==> config.mk <==
export PLATFORM = ihp-sg13g2
export DESIGN_NAME = div_sched
export DESIGN_NICKNAME = d
export VERILOG_FILES = /design/src/rtl/div_sched_pkg.sv /design/src/rtl/div_sched_rr_arbiter.sv /design/src/rtl/divider.sv /design/src/rtl/div_sched.sv
export SDC_FILE = /design/constraint.sdc
export NUM_CORES = 1
export LEC_CHECK = 0
export BUFFER_PORTS_ARGS = -buffer_cell sg13g2_buf_2
export CAP_MARGIN = 10
export CORE_UTILIZATION = 55
export CTS_CLUSTER_SIZE = 7
export DETAILED_ROUTE_END_ITERATION = 10
export GPL_TIMING_DRIVEN = 1
export PLACE_DENSITY = 0.88
export SYNTH_ARGS = -nofsm -noshare
export SYNTH_HDL_FRONTEND = slang
export SYNTH_HIERARCHICAL = 1
export SYNTH_SLANG_ARGS = --single-unit
==> constraint.sdc <==
create_clock -name clk -period 5.26 [get_ports clk]
set_input_delay 0.789 -clock clk [delete_from_list [all_inputs] [get_ports clk]]
set_output_delay 0.789 -clock clk [all_outputs]
set_load 0.05 [all_outputs]
==> src/rtl/div_sched_pkg.sv <==
// Shared definitions for div_sched and its clients: FSM encoding,
// divide-by-zero quotient fill and statistics counter width.
package div_sched_pkg;

  typedef enum logic [1:0] {
    ST_IDLE = 2'd0,
    ST_EXEC = 2'd1,
    ST_RESP = 2'd2
  } state_t;

  // Every quotient bit is set to this value when the divisor is zero.
  localparam logic DZ_QUOT_BIT = 1'b1;

  localparam int STAT_W = 32;

endpackage

==> src/rtl/div_sched_rr_arbiter.sv <==
// Round-robin arbiter: one-hot grant to the first requester at or above ptr,
// wrapping at NREQ. Grant is forced low when enable is low.
module rr_arbiter #(
  parameter int NREQ = 2,
  parameter int IDW  = 3
) (
  input  logic [NREQ-1:0] req,
  input  logic [IDW-1:0]  ptr,
  input  logic            enable,
  output logic [NREQ-1:0] grant,
  output logic [IDW-1:0]  idx
);

  logic found;

  always_comb begin
    grant = '0;
    idx   = '0;
    found = 1'b0;
    for (int k = 0; k < NREQ; k++) begin
      for (int j = 0; j < NREQ; j++) begin
        if (enable && !found && req[j] && (j == (int'(ptr) + k) % NREQ)) begin
          grant[j] = 1'b1;
          idx      = IDW'(j);
          found    = 1'b1;
        end
      end
    end
  end

endmodule

==> src/rtl/divider.sv <==
// Shared combinational divider: signed (truncating toward zero, remainder
// follows the dividend) or unsigned. A zero divisor yields zeros.
module divider #(
  parameter int WIDTH = 8
) (
  input  logic [WIDTH-1:0] a,
  input  logic [WIDTH-1:0] b,
  input  logic             sign,
  output logic [WIDTH-1:0] quot,
  output logic [WIDTH-1:0] rem
);

  logic             neg_a;
  logic             neg_b;
  logic [WIDTH-1:0] mag_a;
  logic [WIDTH-1:0] mag_b;
  logic [WIDTH-1:0] uq;
  logic [WIDTH-1:0] ur;

  // Magnitude division; the most negative value wraps back to itself.
  always_comb begin
    neg_a = sign & a[WIDTH-1];
    neg_b = sign & b[WIDTH-1];
    mag_a = neg_a ? -a : a;
    mag_b = neg_b ? -b : b;
    uq    = '0;
    ur    = '0;
    if (mag_b != '0) begin
      uq = mag_a / mag_b;
      ur = mag_a % mag_b;
    end
    quot = (neg_a ^ neg_b) ? -uq : uq;
    rem  = neg_a ? -ur : ur;
  end

endmodule

==> src/rtl/div_sched.sv <==
// Round-robin scheduler sharing one divider between NREQ requesters.
// Optional response counters enabled by DIV_SCHED_STATS_EN.
module div_sched
  import div_sched_pkg::*;
#(
  parameter int WIDTH = 8,
  parameter int NREQ  = 2,
  parameter int IDW   = 3
) (
  input  logic                  clk,
  input  logic                  rst_n,
  input  logic [NREQ-1:0]       req_valid,
  output logic [NREQ-1:0]       req_ready,
  input  logic [NREQ*WIDTH-1:0] req_a,
  input  logic [NREQ*WIDTH-1:0] req_b,
  input  logic [NREQ-1:0]       req_sign,
  output logic                  rsp_valid,
  input  logic                  rsp_ready,
  output logic [IDW-1:0]        rsp_id,
  output logic [WIDTH-1:0]      rsp_quot,
  output logic [WIDTH-1:0]      rsp_rem,
  output logic                  rsp_dz,
  output state_t                dbg_state,
  output logic [STAT_W-1:0]     stat_ops,
  output logic [STAT_W-1:0]     stat_dz
);

  // Handshakes: a transfer happens on a rising edge where valid and ready are
  // both high; valid never waits on ready, and rsp_* hold while rsp_valid is
  // high and rsp_ready is low.

  state_t           state, state_nxt;
  logic [IDW-1:0]   ptr;
  logic [NREQ-1:0]  grant;
  logic [IDW-1:0]   grant_idx;
  logic             arb_en;
  logic             accept;
  logic             rsp_fire;
  logic [WIDTH-1:0] sel_a, sel_b;
  logic             sel_sign;
  logic [WIDTH-1:0] lat_a, lat_b;
  logic             lat_sign;
  logic [IDW-1:0]   lat_id;
  logic [WIDTH-1:0] div_q, div_r;

  assign arb_en    = rst_n && (state == ST_IDLE);
  assign accept    = |grant;
  assign req_ready = grant;
  assign rsp_valid = (state == ST_RESP);
  assign rsp_fire  = rsp_valid & rsp_ready;
  assign dbg_state = state;

  rr_arbiter #(.NREQ(NREQ), .IDW(IDW)) u_arb (
    .req   (req_valid),
    .ptr   (ptr),
    .enable(arb_en),
    .grant (grant),
    .idx   (grant_idx)
  );

  divider #(.WIDTH(WIDTH)) u_div (
    .a   (lat_a),
    .b   (lat_b),
    .sign(lat_sign),
    .quot(div_q),
    .rem (div_r)
  );

  always_comb begin
    sel_a    = '0;
    sel_b    = '0;
    sel_sign = 1'b0;
    for (int i = 0; i < NREQ; i++) begin
      if (grant[i]) begin
        sel_a    = req_a[i*WIDTH +: WIDTH];
        sel_b    = req_b[i*WIDTH +: WIDTH];
        sel_sign = req_sign[i];
      end
    end
  end

  always_comb begin
    state_nxt = state;
    case (state)
      ST_IDLE: if (accept)    state_nxt = ST_EXEC;
      ST_EXEC:                state_nxt = ST_RESP;
      ST_RESP: if (rsp_ready) state_nxt = ST_IDLE;
      default:                state_nxt = ST_IDLE;
    endcase
  end

  always_ff @(posedge clk or negedge rst_n) begin
    if (!rst_n) state <= ST_IDLE;
    else        state <= state_nxt;
  end

  always_ff @(posedge clk or negedge rst_n) begin
    if (!rst_n) begin
      ptr      <= '0;
      lat_a    <= '0;
      lat_b    <= '0;
      lat_sign <= 1'b0;
      lat_id   <= '0;
      rsp_id   <= '0;
      rsp_quot <= '0;
      rsp_rem  <= '0;
      rsp_dz   <= 1'b0;
    end else begin
      if (state == ST_IDLE && accept) begin
        lat_a    <= sel_a;
        lat_b    <= sel_b;
        lat_sign <= sel_sign;
        lat_id   <= grant_idx;
        ptr      <= (int'(grant_idx) == NREQ - 1) ? '0 : grant_idx + IDW'(1);
      end
      // Zero divisor bypasses the divider entirely.
      if (state == ST_EXEC) begin
        rsp_id <= lat_id;
        if (lat_b == '0) begin
          rsp_quot <= {WIDTH{DZ_QUOT_BIT}};
          rsp_rem  <= lat_a;
          rsp_dz   <= 1'b1;
        end else begin
          rsp_quot <= div_q;
          rsp_rem  <= div_r;
          rsp_dz   <= 1'b0;
        end
      end
    end
  end

`ifdef DIV_SCHED_STATS_EN
  always_ff @(posedge clk or negedge rst_n) begin
    if (!rst_n) begin
      stat_ops <= '0;
      stat_dz  <= '0;
    end else if (rsp_fire) begin
      stat_ops <= stat_ops + 1'b1;
      if (rsp_dz) stat_dz <= stat_dz + 1'b1;
    end
  end
`else
  assign stat_ops = '0;
  assign stat_dz  = '0;
`endif

endmodule

; Yosys cells after proc, flatten, opt, wreduce, memory -nomap -nowiden
; Cells that the tools add are included.
[classes]
addsub = 6
div_mod_pow = 2
n_eq_ne = 6
mux = 28
bitwise = 4
reduce_logical = 23
[op_table]
columns = op, n
row1 = 8-bit 2-to-1 mux, 12
row2 = 32-bit logical NOT, 2
row3 = 8-bit negation, 4
row4 = 1-bit logical AND, 13
row5 = 1-bit 2-to-1 mux, 13
row6 = 8-bit by 8-bit divider with 8-bit output, 1
row7 = 8-bit logical NOT, 1
row8 = 8-bit by 8-bit modulo with 8-bit output, 1
row9 = 8-bit nonzero test, 1
row10 = 2-bit one-hot mux with 3 select lines, 1
row11 = 2-bit 2-to-1 mux, 2
row12 = "3-bit by 2-bit equality test with 1-bit output, second input constant", 1
row13 = 1-bit logical NOT, 3
row14 = "1-bit adder, second input constant", 2
row15 = 1-bit AND, 2
row16 = "2-bit by 1-bit equality test with 1-bit output, second input constant", 1
row17 = "2-bit equality test, first input constant", 1
row18 = "2-bit equality test, second input constant", 1
row19 = 2-bit logical NOT, 1
row20 = "2-bit by 1-bit != test with 1-bit output, second input constant", 1
row21 = "2-bit != test, second input constant", 1
row22 = 2-bit AND reduction, 1
row23 = 2-bit OR reduction, 1
row24 = "1-bit AND, first input constant", 1
row25 = 1-bit XOR, 1
[word_totals]
ff_bits = 43
inputBits = 39
wordCells = 79

; Longest topological paths before layout
; Gate-level depths: netlist of the first run.
[logic_depth]
depth_word = 23
ltp_mapped = 47
mapped_depth_nobuf = 33

; Modules after synthesis
; Netlist of the first run, hierarchy kept.
[by_module_without_submodules]
columns = mod, instances, cells_each, area_each_um2, seq_area_each_um2
row1 = divider, 1, 765, 7884.8, 0.0
row2 = div_sched, 1, 285, 4535.7, 2204.5
row3 = rr_arbiter, 1, 9, 85.3, 0.0

; Worst setup path after synthesis of the first run
; OpenSTA, ideal clock, no wires.
[synth_path]
path_kind = register -> register
from = register lat_a[1]
to = register rsp_rem[3]
setup_time_ns = 0.122
t_arrival_ns = 5.671
required_time_ns = 5.138
setup_slack_ns = -0.533
stages_incl_launch_ff = 43
n_path_buf = 10
cell_sequence = dfrbpq_1 > buf_8 > nor4_2 > a21o_1 > and4_1 > a21o_1 > buf_2 > a21o_2 > buf_8 > nand4_1 > and4_1 > or4_1 > or3_1 > a21o_1 > buf_4 > a221oi_1 > xnor2_1 > a21oi_1 > [7 not listed] > a221oi_1 > a21o_1 > buf_2 > buf_8 > nand2b_1 > xnor2_1 > nor4_2 > nor4_1 > or3_1 > buf_8 > mux2_1 > nand4_1 > xnor2_1 > a21o_1 > xnor2_1 > nand3b_1 > a21o_1 > nand3_1
[synth_between]
elab_chain_cells = 7
[synth_lines]
columns = element, line_no
row1 = from (decl), div_sched.sv:41  ; logic [WIDTH-1:0] lat_a, lat_b;
row2 = from (signal assigned), div_sched.sv:110  ; lat_a <= sel_a;
row3 = 8-bit negation, divider.sv:24  ; mag_a = neg_a ? -a : a;
row4 = 8-bit 2-to-1 mux *, divider.sv:24
row5 = 8-bit by 8-bit modulo with 8-bit output *, divider.sv:30  ; ur = mag_a % mag_b;
row6 = 8-bit 2-to-1 mux *, divider.sv:28  ; if (mag_b != '0) begin
row7 = 8-bit negation, divider.sv:33  ; rem = neg_a ? -ur : ur;
row8 = 8-bit 2-to-1 mux *, divider.sv:33
row9 = net div_r[3], div_sched.sv:44  ; logic [WIDTH-1:0] div_q, div_r;
row10 = 8-bit 2-to-1 mux *, div_sched.sv:119  ; if (lat_b == '0) begin
row11 = to (signal assigned), div_sched.sv:121  ; rsp_rem <= lat_a;
row12 = to (signal assigned), div_sched.sv:125  ; rsp_rem <= div_r;
row13 = to (decl), div_sched.sv:21  ; output logic [WIDTH-1:0] rsp_rem,
; Mark *: on every way through the listed nets, which the timed path passes. The rest lies on a longest branch.
; A chain may end at the register's enable or synchronous reset.

; Worst setup path after layout of the first run
[layout_path]
from = register lat_a[0]
to = register rsp_rem[5]
; The elaborated chain is that of the path after synthesis.

==> impl_metrics.json, run 1 <==
{
  "status": "complete, but fails checks",
  "violations": "setup timing",
  "grt_usage": 0.1564,
  "final_cells": 1514,
  "wl_per_cell_um": 28.51,
  "core_area_um2": 22010,
  "rsz0062_at_grt": "yes",
  "cts_hold_buffers": 0,
  "final_cell_mix": "buf_1 (420), buf_2 (121), nand2_1 (95)",
  "skew_ns": 0.005903,
  "post-place-cells": 1418,
  "die_h_um": 184.7,
  "antenna_cells": 0,
  "yosysWarnings": 5,
  "ant_nets": 0,
  "place_area_um2": 14940,
  "drive_above_1_share": 0.1427,
  "drc": 0,
  "worst_pin_slew_ns": 0.4425,
  "clockBufferDepth": 2,
  "fp.dieW_um": 184.7,
  "layout_setup_ws_ns": -1.258,
  "vias_per_cell": 6.937,
  "first_iter_violations": 1139,
  "setup_viol": 16,
  "rows": 39,
  "metal3_length_um": 15680,
  "worstSetupPathType": "flip-flop to flip-flop",
  "multi_input_area_um2": 8831,
  "finalMaxSlewViolations": 0,
  "ctsHtreeMaxLevel": 3,
  "dieArea_um2": 34110,
  "wl_metal4_um": 8955,
  "postLayoutCellArea_um2": 16140,
  "wirelength_um": 43160,
  "cts.sinks": 43,
  "clock.fmax_mhz": 153.4,
  "arrival_ns": 6.57,
  "start_kind": "flip-flop",
  "avgSynthCellArea_um2": 11.74,
  "hold_slack_ns": 0.3215,
  "tritoncts": "done",
  "firstDrtPassIters": 5,
  "cts_buffers": 9,
  "ioPinCount": 128,
  "relSlewSlack": 0.8235,
  "seqCellArea_um2": 2112,
  "period_needed_ns": 6.518,
  "min_period_over_period": 1.239,
  "nFillCells": 930,
  "critPathCaptureType": "flip-flop",
  "clk_latency_ns": 0.18,
  "cp_common_cell": "buf_2",
  "slowest_stage": "a221oi_1",
  "first_global_vias": 9248,
  "drt-metal2-wl_um": 18440,
  "area_growth_pct": 30.91,
  "grt_max_degree": 9,
  "maxCapViolCount": 0,
  "antenna_found_initial": 0,
  "nets": 1548,
  "synth_area_um2": 12330,
  "cts_root_buf": "buf_8",
  "cts.clk_slew.worst_paths_ns": 0.03,
  "min-delay-path-class": "flip-flop to flip-flop",
  "vias": 10503,
  "initial_utilization": 0.5601,
  "grt_pass1_wl_um": 62470,
  "syn_inst": 1050,
  "cp_max_fo": 6,
  "setup_tns_ns": -15.61,
  "critical_path.max_stage_delay_ns": 0.24,
  "portBuffers": 63,
  "gp_congestion": 0.5609,
  "final_common_cell": "buf_1",
  "hold_viol_final": 0,
  "drv_fanout": 0,
  "place.detailed.hpwl_um": 29180,
  "cp.required_ns": 5.31,
  "tap_cells": 0,
  "gr-total-overflow": 0
}
==> per-layer routing <==
metal	GRT usage	part of all wire
Metal3	0.2011	0.36
Metal5	0	0.0020
Metal4	0.04821	0.21
Metal2	0.4046	0.43
==> state kept, by name, indices dropped and copies added (netlist names) <==
signal / flops
lat_b: 8
lat_a: 8
lat_id: 3
lat_sign: 1
rsp_quot: 8
rsp_rem: 8
ptr: 1
rsp_id: 3
dbg_state: 2
rsp_dz: 1
==> final timing paths <==
path                                  start           to  slack (ns)  depth (start not counted)
worst max-delay path               lat_a[0]   rsp_rem[5]       -1.26                         47
worst min-delay path            rsp_quot[3]  rsp_quot[3]        0.32                          2
worst max register to register     lat_a[0]   rsp_rem[5]       -1.26                         47
worst min register to register  rsp_quot[3]  rsp_quot[3]        0.32                          2
max in group asynchronous             rst_n     lat_b[6]        3.59                          4
min in group asynchronous             rst_n    lat_id[2]        0.88                          1
==> metrics by stage <==
| step | util | setup WS (ns) |
|---|---|---|
| after floorplan | - | -0.4898 |
| after global placement | 0.6790 | -0.5557 |
| after detailed placement | 0.6790 | -0.9352 |
| after CTS | 0.7144 | -0.6159 |
| after global routing | 0.7332 | -1.611 |
| final | 0.7332 | -1.258 |
==> critical path: cells and delay by family, from the launching register on <==
family / cells / cell delay (ns)
AOI/OAI and AO/OA: 18 / 2.40
xor gates and xnor gates: 3 / 0.51
buffers and inverters: 14 / 1.58
DFF: 1 / 0.20
muxes: 1 / 0.13
and+or+nand+nor: 11 / 1.58
==> area by class of cell <==
cell class / count / share of cell area
flip-flops and latches: 43 / 0.1309
clock buffers: 11 / 0.01406
tie cells: 66 / 0.02969
multi-input cells: 803 / 0.5473
inverters: 42 / 0.01417
clock inverters: 5 / 0.001687
repair buffers: 544 / 0.2622
==> what timing repair did <==
action                     CTS  global route
cloned                       0             0
setup endpoints to repair   16            16
gates resized for setup     47            24
pin swaps                   60            61
setup buffers               42            41
Power of run 1 is left out: the tool's default activity adds up to more than one toggle a clock period on the data nets, which glitch-free logic cannot reach.
==> run 2, diff against run 1 <==
- REMOVE_ABC_BUFFERS: default -> 1
==> impl_metrics.json, run 2 (synthesis gave the netlist of run 1 again) <==
{
  "ioPinCount": 128,
  "gr-total-overflow": 0,
  "firstDrtPassIters": 5,
  "place_area_um2": 14900,
  "arrival_ns": 6.74,
  "portBuffers": 63,
  "vias": 11150,
  "drc": 0,
  "setup_viol": 16,
  "rr_startpoint": "lat_a[4]",
  "ant_nets": 0,
  "slowest_stage": "dfrbpq_1",
  "wl_per_cell_um": 30.07,
  "clock.fmax_mhz": 149.7,
  "nFillCells": 872,
  "cp.required_ns": 5.31,
  "layout_setup_ws_ns": -1.421,
  "vias_per_cell": 7.184,
  "critPathCaptureType": "flip-flop",
  "metal3_length_um": 16480,
  "gp_congestion": 0.6106,
  "drt-metal2-wl_um": 19250,
  "final_cell_mix": "buf_1 (440), buf_2 (134), nand2_1 (96)",
  "min-delay-path-class": "flip-flop to flip-flop",
  "cts_buffers": 9,
  "rows": 39,
  "grt_max_degree": 9,
  "clockBufferDepth": 2,
  "status": "complete, but fails checks",
  "postLayoutCellArea_um2": 16590,
  "wirelength_um": 46660,
  "clk_latency_ns": 0.18,
  "wl_metal4_um": 10610,
  "antenna_found_initial": 0,
  "place.detailed.hpwl_um": 29710,
  "dpl_worst_slack_ns": -0.9056,
  "cp_max_fo": 7,
  "drv_fanout": 0,
  "tap_cells": 0,
  "cts.sinks": 43,
  "startpoint": "lat_a[4]",
  "critical_path.max_stage_delay_ns": 0.26,
  "hold_viol_final": 0,
  "first_iter_violations": 1603,
  "rsz0062_at_grt": "yes",
  "period_needed_ns": 6.681,
  "worst_pin_slew_ns": 0.4430,
  "area_growth_pct": 34.58,
  "initial_utilization": 0.5601,
  "fp.dieW_um": 184.7,
  "antenna_cells": 0,
  "grt_usage": 0.1627,
  "hold_start": "rsp_quot[0]",
  "min_period_over_period": 1.270,
  "relSlewSlack": 0.8233,
  "die_h_um": 184.7,
  "nets": 1588,
  "tritoncts": "done",
  "violations": "setup timing",
  "cp_common_cell": "buf_1",
  "worstSetupPathType": "flip-flop to flip-flop",
  "finalMaxSlewViolations": 0,
  "cts_hold_buffers": 0,
  "core_area_um2": 22010,
  "ctsHtreeMaxLevel": 3,
  "skew_ns": 0.007856,
  "grt_pass1_wl_um": 64860,
  "drive_above_1_share": 0.1624,
  "cts.clk_slew.worst_paths_ns": 0.04,
  "first_global_vias": 9382,
  "start_kind": "flip-flop",
  "final_common_cell": "buf_1",
  "cts_root_buf": "buf_8",
  "maxCapViolCount": 0,
  "dieArea_um2": 34110
}
## run 2: cell count changes in the layout (fill, tap and decap cells not counted), sizes merged
cell / change
buf: +38
## run 2: final timing paths
check,end,slack [ns],cells past startpoint
worst max-delay path,rsp_rem[6],-1.42,48
worst min-delay path,rsp_quot[0],0.30,2
worst max register to register,rsp_rem[6],-1.42,48
worst min register to register,rsp_quot[0],0.30,2
max in group asynchronous,lat_id[0],3.79,3
min in group asynchronous,rsp_quot[5],0.87,1
## run 2: per-layer routing
metal / up-vias / GRT usage / part of all wire
Metal5: - / 0.0004172 / 0.0070
Metal1: 4621 / - / -
Metal4: 65 / 0.04953 / 0.23
Metal2: 4947 / 0.4219 / 0.41
Metal3: 1517 / 0.2084 / 0.35
## run 2: per-stage QoR
step	util	hold slack (ns)	setup TNS (ns)	cells
detailed placement	0.6771	0.2769	-9.481	1412
finish	0.7537	0.3044	-17.90	1552
floorplan	-	0.2987	-30.76	954
global route	0.7537	0.3244	-21.37	1552
global placement	0.6771	0.2747	-6.148	1412
CTS	0.7231	0.2853	-5.820	1491
## run 2: area by class of cell
type                       count  area (µm²)  share of cell area
tie                           66       479.0             0.02888
sequential                    43        2121              0.1279
timing repair buffer         584        4609              0.2778
clock buffer                   9       212.3             0.01280
multi-input combinational    803        8911              0.5372
inverter                      42       228.6             0.01378
clock inverter                 5       27.22            0.001641
## run 2: critical path, delay by kind of cell, from the launching register on
kind,cells,cell delay [ns]
compound gates,14,1.93
flops,1,0.26
xor+xnor,2,0.40
buf+inv,15,1.74
simple gates,15,1.87
mux,2,0.33
## run 2: what timing repair did
action | CTS | global route
gates resized for setup | 58 | 51
pin swaps | 79 | 92
setup buffers | 66 | 61
endpoints found under the setup margin | 16 | 16
Power of run 2 is left out for the same reason.
==> run 3, diff against run 2 <==
- PLACE_DENSITY: 0.88 -> 0.8
- SKIP_CTS_REPAIR_TIMING: default -> 1
==> impl_metrics.json, run 3 (synthesis gave the netlist of run 1 again) <==
{
  "status": "complete, but fails checks",
  "violations": "setup timing",
  "cts_root_buf": "buf_8",
  "critPathBufInv": 11,
  "finalMaxSlewViolations": 0,
  "cp.required_ns": 5.30,
  "wirelength_um": 37580,
  "critPathTopFamily": "compound AO/OA/AOI/OAI gates",
  "antenna_cells": 0,
  "skew_ns": 0.007293,
  "slowest_stage": "a221oi_1",
  "tap_cells": 0,
  "hold_viol_final": 0,
  "ctsHtreeMaxLevel": 3,
  "cts_buffers": 9,
  "hold_slack_ns": 0.2981,
  "first_iter_violations": 1120,
  "final_cell_mix": "buf_1 (402), buf_2 (121), nand2_1 (94)",
  "clk_latency_ns": 0.17,
  "place.detailed.hpwl_um": 28150,
  "gp_congestion": 0.6052,
  "portBuffers": 63,
  "rr_startpoint": "lat_a[1]",
  "nFillCells": 977,
  "worst_pin_slew_ns": 0.3663,
  "wl_per_cell_um": 24.99,
  "maxCapViolCount": 0,
  "area_growth_pct": 31.58,
  "grt_usage": 0.1312,
  "drv_fanout": 0,
  "hold_start": "rsp_dz",
  "grt_max_degree": 9,
  "tritoncts": "done",
  "cts.sinks": 43,
  "nets": 1540,
  "drive_above_1_share": 0.1529,
  "critPathCaptureType": "flip-flop",
  "drc": 0,
  "setup_viol": 16,
  "initial_utilization": 0.5601,
  "utilization": 0.7369,
  "clock.fmax_mhz": 158.2,
  "critical_path.max_stage_delay_ns": 0.24,
  "min-delay-path-class": "flip-flop to flip-flop",
  "antenna_found_initial": 0,
  "fp.dieW_um": 184.7,
  "clockBufferDepth": 2,
  "layout_setup_ws_ns": -1.059,
  "ioPinCount": 128,
  "relSlewSlack": 0.8539,
  "ant_nets": 0,
  "die_h_um": 184.7,
  "dieArea_um2": 34110,
  "rows": 39,
  "start_kind": "flip-flop",
  "cp_max_fo": 8,
  "arrival_ns": 6.36,
  "worstSetupPathType": "flip-flop to flip-flop",
  "core_area_um2": 22010,
  "startpoint": "lat_a[1]",
  "first_global_vias": 8480,
  "grt_pass1_wl_um": 53680,
  "period_needed_ns": 6.319,
  "cts.clk_slew.worst_paths_ns": 0.03,
  "vias_per_cell": 6.503,
  "firstDrtPassIters": 7,
  "final_common_cell": "buf_1",
  "min_period_over_period": 1.201,
  "gr-total-overflow": 0,
  "rsz0062_at_grt": "yes",
  "vias": 9781
}
-- run 3: changes by cell type in the layout (fill, tap and decap cells not counted), moves of 5 or more --
cell / previous run / this run
buf_8: 15 / 20
buf_2: 134 / 121
dfrbpq_2: 8 / 2
dfrbpq_1: 35 / 41
buf_1: 440 / 402
-- run 3: final timing paths --
path                          endpoint  cells after the start  slack (ns)
max reg2reg                 rsp_rem[6]                     44       -1.06
min reg2reg                     rsp_dz                      2        0.30
max in group asynchronous     lat_a[5]                      4        3.56
min in group asynchronous  rsp_quot[2]                      1        0.88
min                             rsp_dz                      2        0.30
max                         rsp_rem[6]                     44       -1.06
-- run 3: per-stage QoR --
stage	cells	instance area (µm²)	worst slack (ns)	setup TNS (ns)
2_1_floorplan	954	11370	-2.265	-30.76
3_3_place_gp	1427	15000	-0.6579	-6.526
3_5_place_dp	1427	15000	-0.8970	-9.979
4_1_cts	1441	15240	-1.034	-11.88
5_1_grt	1504	16220	-1.442	-18.51
6_report	1504	16220	-1.059	-12.76
-- run 3: cell type report --
cell class                 count  area (µm²)  share of cell area
multi-input combinational    803        8856              0.5461
timing repair buffer         536        4304              0.2654
sequential                    43        2110              0.1301
tie                           66       479.0             0.02954
inverter                      42       228.6             0.01410
clock buffer                   9       212.3             0.01309
clock inverter                 5       27.22            0.001678
-- run 3: tightest hold or removal path: stages, from the launching register on --
cell and delay, ns:
dfrbpq_1 0.18, nand2_1 0.04, o21ai_1 0.04
-- run 3: metal layers --
metal | vias up | routed length (µm) | track usage
Metal3 | 860 | 14730 | 0.1916
Metal2 | 4379 | 17450 | 0.3401
Metal5 | - | 120 | 0
Metal4 | 17 | 5271 | 0.01014
Metal1 | 4525 | - | -
Power of run 3 is left out for the same reason.
